[src/rtl/multicycle_ctrl_pkg.sv]
// Shared encodings for the multi-cycle controller: states, ALU ops,
// instruction fields and datapath mux selects.
package multicycle_ctrl_pkg;

  typedef enum logic [3:0] {
    S_FETCH     = 4'd0,
    S_DECODE    = 4'd1,
    S_MEM_ADDR  = 4'd2,
    S_MEM_RD    = 4'd3,
    S_MEM_WB    = 4'd4,
    S_MEM_WR    = 4'd5,
    S_EXEC_R    = 4'd6,
    S_R_WB      = 4'd7,
    S_BRANCH    = 4'd8,
    S_ADDI_EXEC = 4'd9,
    S_ADDI_WB   = 4'd10,
    S_JUMP      = 4'd11,
    S_TRAP      = 4'd12
  } state_e;

  typedef enum logic [2:0] {
    ALU_ADD = 3'b000,
    ALU_SUB = 3'b001,
    ALU_AND = 3'b010,
    ALU_OR  = 3'b011,
    ALU_NOR = 3'b100
  } alu_op_e;

  localparam logic [5:0] OP_RTYPE = 6'h00;
  localparam logic [5:0] OP_LW    = 6'h23;
  localparam logic [5:0] OP_SW    = 6'h2B;
  localparam logic [5:0] OP_BEQ   = 6'h04;
  localparam logic [5:0] OP_ADDI  = 6'h08;
  localparam logic [5:0] OP_J     = 6'h02;

  localparam logic [5:0] FN_ADD = 6'h20;
  localparam logic [5:0] FN_SUB = 6'h22;
  localparam logic [5:0] FN_AND = 6'h24;
  localparam logic [5:0] FN_OR  = 6'h25;
  localparam logic [5:0] FN_NOR = 6'h27;

  localparam logic [1:0] PC_SRC_ALU    = 2'b00;
  localparam logic [1:0] PC_SRC_ALUOUT = 2'b01;
  localparam logic [1:0] PC_SRC_JUMP   = 2'b10;
  localparam logic [1:0] PC_SRC_EXC    = 2'b11;

  localparam logic [1:0] SRCB_REG     = 2'b00;
  localparam logic [1:0] SRCB_FOUR    = 2'b01;
  localparam logic [1:0] SRCB_IMM     = 2'b10;
  localparam logic [1:0] SRCB_IMM_SH2 = 2'b11;

endpackage

[src/rtl/multicycle_ctrl_if.sv]
// Controller <-> datapath bundle: instruction fields and flags in,
// ALU operation, mux selects and strobes out.
interface multicycle_ctrl_if;
  logic [5:0] opcode;
  logic [5:0] funct;
  logic       zero;
  logic       ov;
  logic       mem_ready;
  logic [2:0] alu_op;
  logic       alu_src_a;
  logic [1:0] alu_src_b;
  logic       iord;
  logic       mem_read;
  logic       mem_write;
  logic       ir_write;
  logic       reg_write;
  logic       reg_dst;
  logic       mem_to_reg;
  logic       pc_write;
  logic [1:0] pc_src;
  logic       exc;
  logic [3:0] state;

  modport master (
    input  opcode, funct, zero, ov, mem_ready,
    output alu_op, alu_src_a, alu_src_b, iord, mem_read, mem_write, ir_write,
           reg_write, reg_dst, mem_to_reg, pc_write, pc_src, exc, state
  );

  modport slave (
    output opcode, funct, zero, ov, mem_ready,
    input  alu_op, alu_src_a, alu_src_b, iord, mem_read, mem_write, ir_write,
           reg_write, reg_dst, mem_to_reg, pc_write, pc_src, exc, state
  );
endinterface

[src/rtl/multicycle_ctrl_alu_op_decode.sv]
// R-type funct decode: ALU operation, legality, and whether overflow
// traps for this function (only add/sub are checked).
module alu_op_decode
  import multicycle_ctrl_pkg::*;
(
  input  logic [5:0] funct,
  output logic [2:0] alu_op,
  output logic       legal,
  output logic       ov_checked
);

  always_comb begin
    alu_op     = ALU_ADD;
    legal      = 1'b1;
    ov_checked = 1'b0;
    case (funct)
      FN_ADD: begin alu_op = ALU_ADD; ov_checked = 1'b1; end
      FN_SUB: begin alu_op = ALU_SUB; ov_checked = 1'b1; end
      FN_AND: alu_op = ALU_AND;
      FN_OR:  alu_op = ALU_OR;
      FN_NOR: alu_op = ALU_NOR;
      default: legal = 1'b0;
    endcase
  end

endmodule

[src/rtl/multicycle_ctrl.sv]
// Multi-cycle MIPS-subset control FSM: sequences fetch/decode/execute and
// drives ALU op, mux selects and strobes for the datapath.
//
// state     | meaning
// FETCH     | read instr at PC, PC+4; wait on mem_ready
// DECODE    | compute branch target, dispatch on opcode
// MEM_ADDR  | base + imm for lw/sw
// MEM_RD    | data read; wait on mem_ready
// MEM_WB    | load result to rt
// MEM_WR    | data write; wait on mem_ready
// EXEC_R    | R-type ALU op, overflow check for add/sub
// R_WB      | R-type result to rd
// BRANCH    | compare, take branch if zero
// ADDI_EXEC | rs + imm, overflow check
// ADDI_WB   | addi result to rt
// JUMP      | load jump target
// TRAP      | exception vector, one-cycle exc
module multicycle_ctrl
  import multicycle_ctrl_pkg::*;
(
  input  logic                clk,
  input  logic                rst_n,
  multicycle_ctrl_if.master   bus
);

  state_e     state_q, state_d;
  logic [2:0] fn_alu_op;
  logic       fn_legal;
  logic       fn_ov_checked;

  logic [2:0] alu_op;
  logic       alu_src_a;
  logic [1:0] alu_src_b;
  logic       iord, mem_read, mem_write, ir_write;
  logic       reg_write, reg_dst, mem_to_reg, pc_write;
  logic [1:0] pc_src;
  logic       exc;

  alu_op_decode u_alu_op_decode (
    .funct      (bus.funct),
    .alu_op     (fn_alu_op),
    .legal      (fn_legal),
    .ov_checked (fn_ov_checked)
  );

  // Strobes decode from the current state combinationally: FETCH/MEM_*
  // react to same-cycle mem_ready and BRANCH to same-cycle zero.
  always_comb begin
    state_d    = state_q;
    alu_op     = ALU_ADD;
    alu_src_a  = 1'b0;
    alu_src_b  = SRCB_REG;
    iord       = 1'b0;
    mem_read   = 1'b0;
    mem_write  = 1'b0;
    ir_write   = 1'b0;
    reg_write  = 1'b0;
    reg_dst    = 1'b0;
    mem_to_reg = 1'b0;
    pc_write   = 1'b0;
    pc_src     = PC_SRC_ALU;
    exc        = 1'b0;
    case (state_q)
      S_FETCH: begin
        mem_read  = 1'b1;
        alu_src_b = SRCB_FOUR;
        if (bus.mem_ready) begin
          ir_write = 1'b1;
          pc_write = 1'b1;
          state_d  = S_DECODE;
        end
      end
      S_DECODE: begin
        alu_src_b = SRCB_IMM_SH2;
        case (bus.opcode)
          OP_LW, OP_SW: state_d = S_MEM_ADDR;
          OP_RTYPE:     state_d = fn_legal ? S_EXEC_R : S_TRAP;
          OP_BEQ:       state_d = S_BRANCH;
          OP_ADDI:      state_d = S_ADDI_EXEC;
          OP_J:         state_d = S_JUMP;
          default:      state_d = S_TRAP;
        endcase
      end
      S_MEM_ADDR: begin
        alu_src_a = 1'b1;
        alu_src_b = SRCB_IMM;
        state_d   = (bus.opcode == OP_LW) ? S_MEM_RD : S_MEM_WR;
      end
      S_MEM_RD: begin
        mem_read = 1'b1;
        iord     = 1'b1;
        if (bus.mem_ready) state_d = S_MEM_WB;
      end
      S_MEM_WB: begin
        reg_write  = 1'b1;
        mem_to_reg = 1'b1;
        state_d    = S_FETCH;
      end
      S_MEM_WR: begin
        mem_write = 1'b1;
        iord      = 1'b1;
        if (bus.mem_ready) state_d = S_FETCH;
      end
      S_EXEC_R: begin
        alu_src_a = 1'b1;
        alu_op    = fn_alu_op;
        state_d   = (bus.ov && fn_ov_checked) ? S_TRAP : S_R_WB;
      end
      S_R_WB: begin
        reg_write = 1'b1;
        reg_dst   = 1'b1;
        state_d   = S_FETCH;
      end
      S_BRANCH: begin
        alu_src_a = 1'b1;
        alu_op    = ALU_SUB;
        pc_src    = PC_SRC_ALUOUT;
        pc_write  = bus.zero;
        state_d   = S_FETCH;
      end
      S_ADDI_EXEC: begin
        alu_src_a = 1'b1;
        alu_src_b = SRCB_IMM;
        state_d   = bus.ov ? S_TRAP : S_ADDI_WB;
      end
      S_ADDI_WB: begin
        reg_write = 1'b1;
        state_d   = S_FETCH;
      end
      S_JUMP: begin
        pc_src   = PC_SRC_JUMP;
        pc_write = 1'b1;
        state_d  = S_FETCH;
      end
      S_TRAP: begin
        exc      = 1'b1;
        pc_src   = PC_SRC_EXC;
        pc_write = 1'b1;
        state_d  = S_FETCH;
      end
      default: state_d = S_FETCH;
    endcase
  end

  always_ff @(posedge clk or negedge rst_n) begin
    if (!rst_n) state_q <= S_FETCH;
    else        state_q <= state_d;
  end

  assign bus.alu_op     = alu_op;
  assign bus.alu_src_a  = alu_src_a;
  assign bus.alu_src_b  = alu_src_b;
  assign bus.iord       = iord;
  assign bus.mem_read   = mem_read;
  assign bus.mem_write  = mem_write;
  assign bus.ir_write   = ir_write;
  assign bus.reg_write  = reg_write;
  assign bus.reg_dst    = reg_dst;
  assign bus.mem_to_reg = mem_to_reg;
  assign bus.pc_write   = pc_write;
  assign bus.pc_src     = pc_src;
  assign bus.exc        = exc;
  assign bus.state      = state_q;

endmodule

[src/flat_wrapper.sv]
// flat-port wrapper written by rule: the top's interface ports become plain ports
module multicycle_ctrl_flat import multicycle_ctrl_pkg::*;
  (clk, rst_n, bus_opcode, bus_funct, bus_zero, bus_ov, bus_mem_ready, bus_alu_op, bus_alu_src_a, bus_alu_src_b, bus_iord, bus_mem_read, bus_mem_write, bus_ir_write, bus_reg_write, bus_reg_dst, bus_mem_to_reg, bus_pc_write, bus_pc_src, bus_exc, bus_state);
  multicycle_ctrl_if bus_i ();
  input  logic clk;
  input  logic rst_n;
  input wire logic [$bits(bus_i.opcode)-1:0] bus_opcode;
  input wire logic [$bits(bus_i.funct)-1:0] bus_funct;
  input wire logic [$bits(bus_i.zero)-1:0] bus_zero;
  input wire logic [$bits(bus_i.ov)-1:0] bus_ov;
  input wire logic [$bits(bus_i.mem_ready)-1:0] bus_mem_ready;
  output wire logic [$bits(bus_i.alu_op)-1:0] bus_alu_op;
  output wire logic [$bits(bus_i.alu_src_a)-1:0] bus_alu_src_a;
  output wire logic [$bits(bus_i.alu_src_b)-1:0] bus_alu_src_b;
  output wire logic [$bits(bus_i.iord)-1:0] bus_iord;
  output wire logic [$bits(bus_i.mem_read)-1:0] bus_mem_read;
  output wire logic [$bits(bus_i.mem_write)-1:0] bus_mem_write;
  output wire logic [$bits(bus_i.ir_write)-1:0] bus_ir_write;
  output wire logic [$bits(bus_i.reg_write)-1:0] bus_reg_write;
  output wire logic [$bits(bus_i.reg_dst)-1:0] bus_reg_dst;
  output wire logic [$bits(bus_i.mem_to_reg)-1:0] bus_mem_to_reg;
  output wire logic [$bits(bus_i.pc_write)-1:0] bus_pc_write;
  output wire logic [$bits(bus_i.pc_src)-1:0] bus_pc_src;
  output wire logic [$bits(bus_i.exc)-1:0] bus_exc;
  output wire logic [$bits(bus_i.state)-1:0] bus_state;
  assign bus_i.opcode = bus_opcode;
  assign bus_i.funct = bus_funct;
  assign bus_i.zero = bus_zero;
  assign bus_i.ov = bus_ov;
  assign bus_i.mem_ready = bus_mem_ready;
  assign bus_alu_op = bus_i.alu_op;
  assign bus_alu_src_a = bus_i.alu_src_a;
  assign bus_alu_src_b = bus_i.alu_src_b;
  assign bus_iord = bus_i.iord;
  assign bus_mem_read = bus_i.mem_read;
  assign bus_mem_write = bus_i.mem_write;
  assign bus_ir_write = bus_i.ir_write;
  assign bus_reg_write = bus_i.reg_write;
  assign bus_reg_dst = bus_i.reg_dst;
  assign bus_mem_to_reg = bus_i.mem_to_reg;
  assign bus_pc_write = bus_i.pc_write;
  assign bus_pc_src = bus_i.pc_src;
  assign bus_exc = bus_i.exc;
  assign bus_state = bus_i.state;
  multicycle_ctrl u_core (.clk(clk), .rst_n(rst_n), .bus(bus_i));
endmodule
[config.mk]
export PLATFORM = ihp-sg13g2
export DESIGN_NAME = multicycle_ctrl_flat
export DESIGN_NICKNAME = d
export VERILOG_FILES = /design/src/rtl/multicycle_ctrl_pkg.sv /design/src/rtl/multicycle_ctrl_if.sv /design/src/rtl/multicycle_ctrl_alu_op_decode.sv /design/src/rtl/multicycle_ctrl.sv /design/src/flat_wrapper.sv
export SDC_FILE = /design/constraint.sdc
export NUM_CORES = 1
export LEC_CHECK = 0
export ABC_AREA = 1
export ABC_CLOCK_PERIOD_IN_PS = 1100
export BUFFER_PORTS_ARGS = -buffer_cell sg13g2_buf_1
export CAP_MARGIN = 20
export CORE_AREA = 18 18 81 84
export DETAILED_ROUTE_END_ITERATION = 10
export DIE_AREA = 0 0 99 102
export PLACE_DENSITY_LB_ADDON = 0.08
export SYNTH_ARGS = -nofsm -noshare
export SYNTH_HDL_FRONTEND = slang
export SYNTH_SLANG_ARGS = --single-unit
[constraint.sdc]
create_clock -name clk -period 1.1 [get_ports clk]
set_input_delay 0 -clock clk [delete_from_list [all_inputs] [get_ports clk]]
set_output_delay 0 -clock clk [all_outputs]
set_load 0.05 [all_outputs]
; Word level (Yosys, flattened, before mapping)
; Index checks and enable logic that the tools add are counted.
[totals]
out_inout_bits = 21
word_cells = 65
regBits = 4
[op_classes]
n_eq_ne = 25
n_mux = 26
reduce_logical = 13
[ops]
columns = cell, count
row1 = "6-bit equality test, second input constant", 7
row2 = 4-bit one-hot mux with 7 select lines, 1
row3 = "4-bit equality test, second input constant", 5
row4 = 4-bit two-way mux, 5
row5 = 4-bit one-hot mux with 5 select lines, 1
row6 = "4-bit by 3-bit equality test with 1-bit output, second input constant", 4
row7 = 1-bit two-way mux, 12
row8 = 2-bit one-hot mux with 3 select lines, 2
row9 = 3-bit one-hot mux with 4 select lines, 1
row10 = 2-bit OR reduction, 6
row11 = "4-bit by 2-bit equality test with 1-bit output, second input constant", 2
row12 = "6-bit by 2-bit equality test with 1-bit output, second input constant", 1
row13 = "6-bit by 3-bit equality test with 1-bit output, second input constant", 1
row14 = "6-bit by 4-bit equality test with 1-bit output, second input constant", 1
row15 = 6-bit logical NOT, 1
row16 = 3-bit two-way mux, 2
row17 = "2-bit inequality test, second input constant", 3
row18 = 3-bit one-hot mux with 2 select lines, 1
row19 = 5-bit OR reduction, 1
row20 = "4-bit by 1-bit equality test with 1-bit output, second input constant", 1
row21 = 4-bit logical NOT, 1
row22 = 4-bit OR reduction, 1
row23 = 1-bit one-hot mux with 3 select lines, 1
row24 = 3-bit AND reduction, 1
row25 = 2 further kinds, 2

; Longest topological paths before layout
[logic_depth]
depth_word = 6
depth_mapped = 9
depth_no_buf = 9

; Hierarchy
; A second synthesis with hierarchy kept.
[unflattened]
cells_unflattened = 131
area_unflattened_um2 = 1212.0
[modules_own_cells]
columns = module, area_per_inst_um2, instances, seq_area_each_um2, cells_each
row1 = multicycle_ctrl, 1019.7, 1, 196.0, 108
row2 = alu_op_decode, 192.3, 1, 0.0, 23

; Worst setup path before layout
; Ideal clock, no wire load.
[synth_path]
kind = register to output
from = register u_core.state_q[1], in the netlist u_core.bus.state[1]
to = output bus_pc_write
stages_incl_launch_ff = 7
arrival_ps = 1386
slack_ps = -286
t_required_ps = 1100
cell_sequence = dfrbpq_1 -> nor2_1 -> inv_1 -> nor2_2 -> nand2_1 -> o21ai_1 -> nand2b_1
[synth_via]
elab_chain_cells = 3
[synth_lines]
columns = item, line_no
row1 = from (decl), multicycle_ctrl.sv:26  ; state_e state_q, state_d;
row2 = from (signal assigned), multicycle_ctrl.sv:147  ; else state_q <= state_d;
row3 = 4-bit equality test, multicycle_ctrl.sv:63  ; case (state_q)
row4 = 2-bit OR reduction (no line), -
row5 = 1-bit one-hot mux with 3 select lines (*), multicycle_ctrl.sv:63
row6 = to (decl), flat_wrapper.sv:22  ; output wire logic [$bits(bus_i.pc_write)-1:0] bus_pc_write;
; Mark *: on every way between the ends. The rest lies on a longest branch, timed or not.

; Final worst setup path
[layout_path]
from = register u_core.state_q[0], in the netlist u_core.bus.state[0]
to = output bus_alu_op[2]
[layout_via]
elab_chain_cells = 2
[layout_lines]
columns = item, line_no
row1 = 4-bit equality test / 4-bit by 3-bit equality test with 1-bit output (equally long branches), multicycle_ctrl.sv:63
row2 = 3-bit one-hot mux with 2 select lines (*), multicycle_ctrl.sv:63
row3 = to (decl), flat_wrapper.sv:12  ; output wire logic [$bits(bus_i.alu_op)-1:0] bus_alu_op;
; Marked as above.

==> impl_metrics.csv <==
group,metric,value,unit
pwr,internal_power,0.607,mW
cells_and_area,n_antenna_cell,0,
critical_path,slowest_stage,"buf_1",
pwr,p_clk_share,6.1,%
pwr,power.switching,0.893,mW
critical_path,worstPathMaxFanout,7,
cells_and_area,fin_nets,174,
grt,grt_use_total,3.97,%
critical_path,worst_r2r_path_depth,7,
cells_and_area,synthToLayoutAreaGrowth,29.9,%
clock_tree,cts_hold_buf,0,
cells_and_area,drive_gt1_share,23.2,%
clock_tree,htreeDepth,1,
critical_path,crit_type,"register to output pin",
sta,drv_fanout,0,
routing,wl,2850,um
sta,post-route-period-util,89.0,%
pwr,comb_power_share,69.9,%
clock_tree,cts_tree,"done",
synth,synth_area_leaders,"dfrbpq_1, nand2_1, nor2_1, inv_1, nand3_1",
clock_tree,root_buffer,"buf_2",
routing,drc,0,
grt,grt_pass1_wl,4510,um
synth,yosys.area.top_type,"dfrbpq_1",
routing,first_pass_iters,4,
routing,vias,750,
floorplanning,ioPinCount,38,
worst_hold_path,hold_class,"input port to async pin",
routing,ant_nets,0,
grt,antenna_found_initial,0,
critical_path,arrival,980,ps
floorplanning,start_util,27.7,%
critical_path,critPathBufInv,3,
floorplanning,rows,17,
placement,io_buffers,37,
clock_tree,cts_buffer_depth,2,
critical_path,cp_slowest_stage_delay,230,ps
critical_path,worstSetupStartpointType,"register",
clock_tree,path_clk_slew,30,ps
pwr,seq_power_share,24.0,%
routing,wl_per_cell,18.4,um
cells_and_area,fillers,291,
sta,min_period,979,ps
critical_path,path_cells,"inv_1 -> nand2_2 -> inv_1 -> nand2_2 -> nor3_1 -> buf_1",
critical_path,ff2ff_setup_slack,200,ps
routing,dr.first_iter.drc_count,22,
clock_tree,worstSkewPairLatency,140,ps
synth,post-synth-top-area-fraction,17.6,%
cells_and_area,final_common_cell,"buf_1",
floorplanning,tap_cells,0,
critical_path,r2r-start,"u_core.bus.state[1]$_DFFE_PN0P_",
status,status,"finished, final reports clean",
critical_path,worst_r2r_endpoint,"u_core.bus.state[2]$_DFFE_PN0P_",
synth,yosysSeqAreaShare,17.6,%
synth,ys_seq_elements,4,
sta,worstMarginPinSlew,227,ps
synth,syn_nets,132,
placement,gp_congestion,0.489,
critical_path,critPathRequiredTime,1100,ps
flow_run,maxCapViolations,0,
synth,synth.distinct_cells,20,
placement,hpwl,2560,um
critical_path,crit_path_end_kind,"output pin",
sta,rsz0062_at_grt,"no",
placement,pre_cts_slack,152,ps
synth,syn_avg_cell_area,9.66,sq um
clock_tree,cts.sinks,4,
sta,hold_ws,109,ps
grt,grt_max_degree,9,
clock_tree,cts_buffers,3,
critical_path,cp_top_family,"buffers and inverters",
sta,hold_violations,0,
pwr,leakagePower,162,nW
sta,setup_viol,0,
sta,finClkSkew,3.66,ps
cells_and_area,largest_reg_flops,4,
synth,synth_cells,115,
cells_and_area,most-common-layout-cells,"buf_1, nand2_1, inv_1",
floorplanning,dieArea,10100,sq um
routing,vias_per_cell,4.84,
floorplanning,die_h,102,um
sta,slew_violations,0,
sta,relSlewSlack,90.9,%
grt,overflow,0,
synth,netlist_area,1110,sq um
pwr,powerDensity,1040,nW/um^2
pwr,ir_drop,9.40,mV
floorplanning,fp.coreArea,4010,sq um
grt,grt_pass1_vias,825,
sta,setup_slack,121,ps
sta,max_freq,1020,MHz
pwr,swShare,59.5,%
synth,ys_warn_count,1,
floorplanning,dieWidth,99,um
clock_tree,cts_setup_buffers,0,
## worst reg2reg max path, stage delays in order (launching register included)
cell,delay [ps]
dfrbpq_2,250
nand2_2,90
nand2b_1,150
nand3_1,60
and2_2,130
inv_2,40
nand2_1,40
nand2_1,40
## cell usage after synthesis
cell	count
inv_1	18
a22oi_1	1
a21oi_2	1
nor4_1	1
a21oi_1	5
nor2b_1	2
o21ai_1	4
nor2_2	7
nand2_1	24
nand2_2	7
nor3_2	1
dfrbpq_1	4
nand3b_1	1
inv_2	3
nor2_1	15
nand3_1	9
nor3_1	3
nand2b_1	7
inv_4	1
and2_2	1
## power groups by stage
stage / combinational (mW) / sequential [mW] / clock [mW]
5_1_grt: 1.14 / 0.366 / 0.106
4_1_cts: 1.06 / 0.360 / 0.0954
6_report: 1.05 / 0.360 / 0.0922
2_1_floorplan: 0.730 / 0.436 / 0
3_5_place_dp: 1.05 / 0.362 / 0
3_3_place_gp: 1.06 / 0.363 / 0
## routing by layer
metal / up-vias / routed length, um / track usage [%]
Metal5: - / 0 / 0
Metal4: 0 / 11 / 0
Metal3: 2 / 1220 / 6.09
Metal2: 311 / 1610 / 10.2
Metal1: 437 / - / -
## cells by family (layout without fill, tap and decap cells)
family	Yosys count	in the layout	synth area share (%)
simple gates	78	78	60.9
buf+inv	22	62	11.8
compound gates	11	11	9.64
flops	4	4	17.6
## repair_timing
action / in CTS / in global routing
pin swaps: 0 / 1
gates resized for setup: 1 / 3
gates cloned: 0 / 0
endpoints found under the setup margin: 1 / 2
## layout make-up
type / instances / area [sq um] / area share [%]
multi-input combinational: 89 / 802 / 55.6
timing repair buffer: 37 / 278 / 19.2
sequential: 4 / 203 / 14.1
inverter: 22 / 132 / 9.18
clock buffer: 3 / 27.2 / 1.89
## worst max path at each step
stage,from,to,slack [ps],cells past startpoint
3_3_place_gp,u_core.bus.state[0]$_DFFE_PN0P_,bus_alu_op[0],160,8
4_1_cts,u_core.bus.state[1]$_DFFE_PN0P_,bus_alu_op[0],50,7
5_1_grt,u_core.bus.state[0]$_DFFE_PN0P_,bus_alu_op[2],30,6
6_report,u_core.bus.state[0]$_DFFE_PN0P_,bus_alu_op[2],120,6
3_5_place_dp,u_core.bus.state[1]$_DFFE_PN0P_,bus_alu_op[0],150,7
2_1_floorplan,u_core.bus.state[1]$_DFFE_PN0P_,bus_pc_write,-150,6
## stage by stage
stage	instances	total power [mW]	utilization [%]	cell area (sq um)	setup TNS (ps)
3_3_place_gp	152	1.42	35.0	1400	0
5_1_grt	155	1.61	36.0	1440	0
2_1_floorplan	115	1.17	-	1140	-151
3_5_place_dp	152	1.41	35.0	1400	0
6_report	155	1.50	36.0	1440	0
4_1_cts	155	1.51	35.7	1430	0
Power figures use the tool's default switching activity.
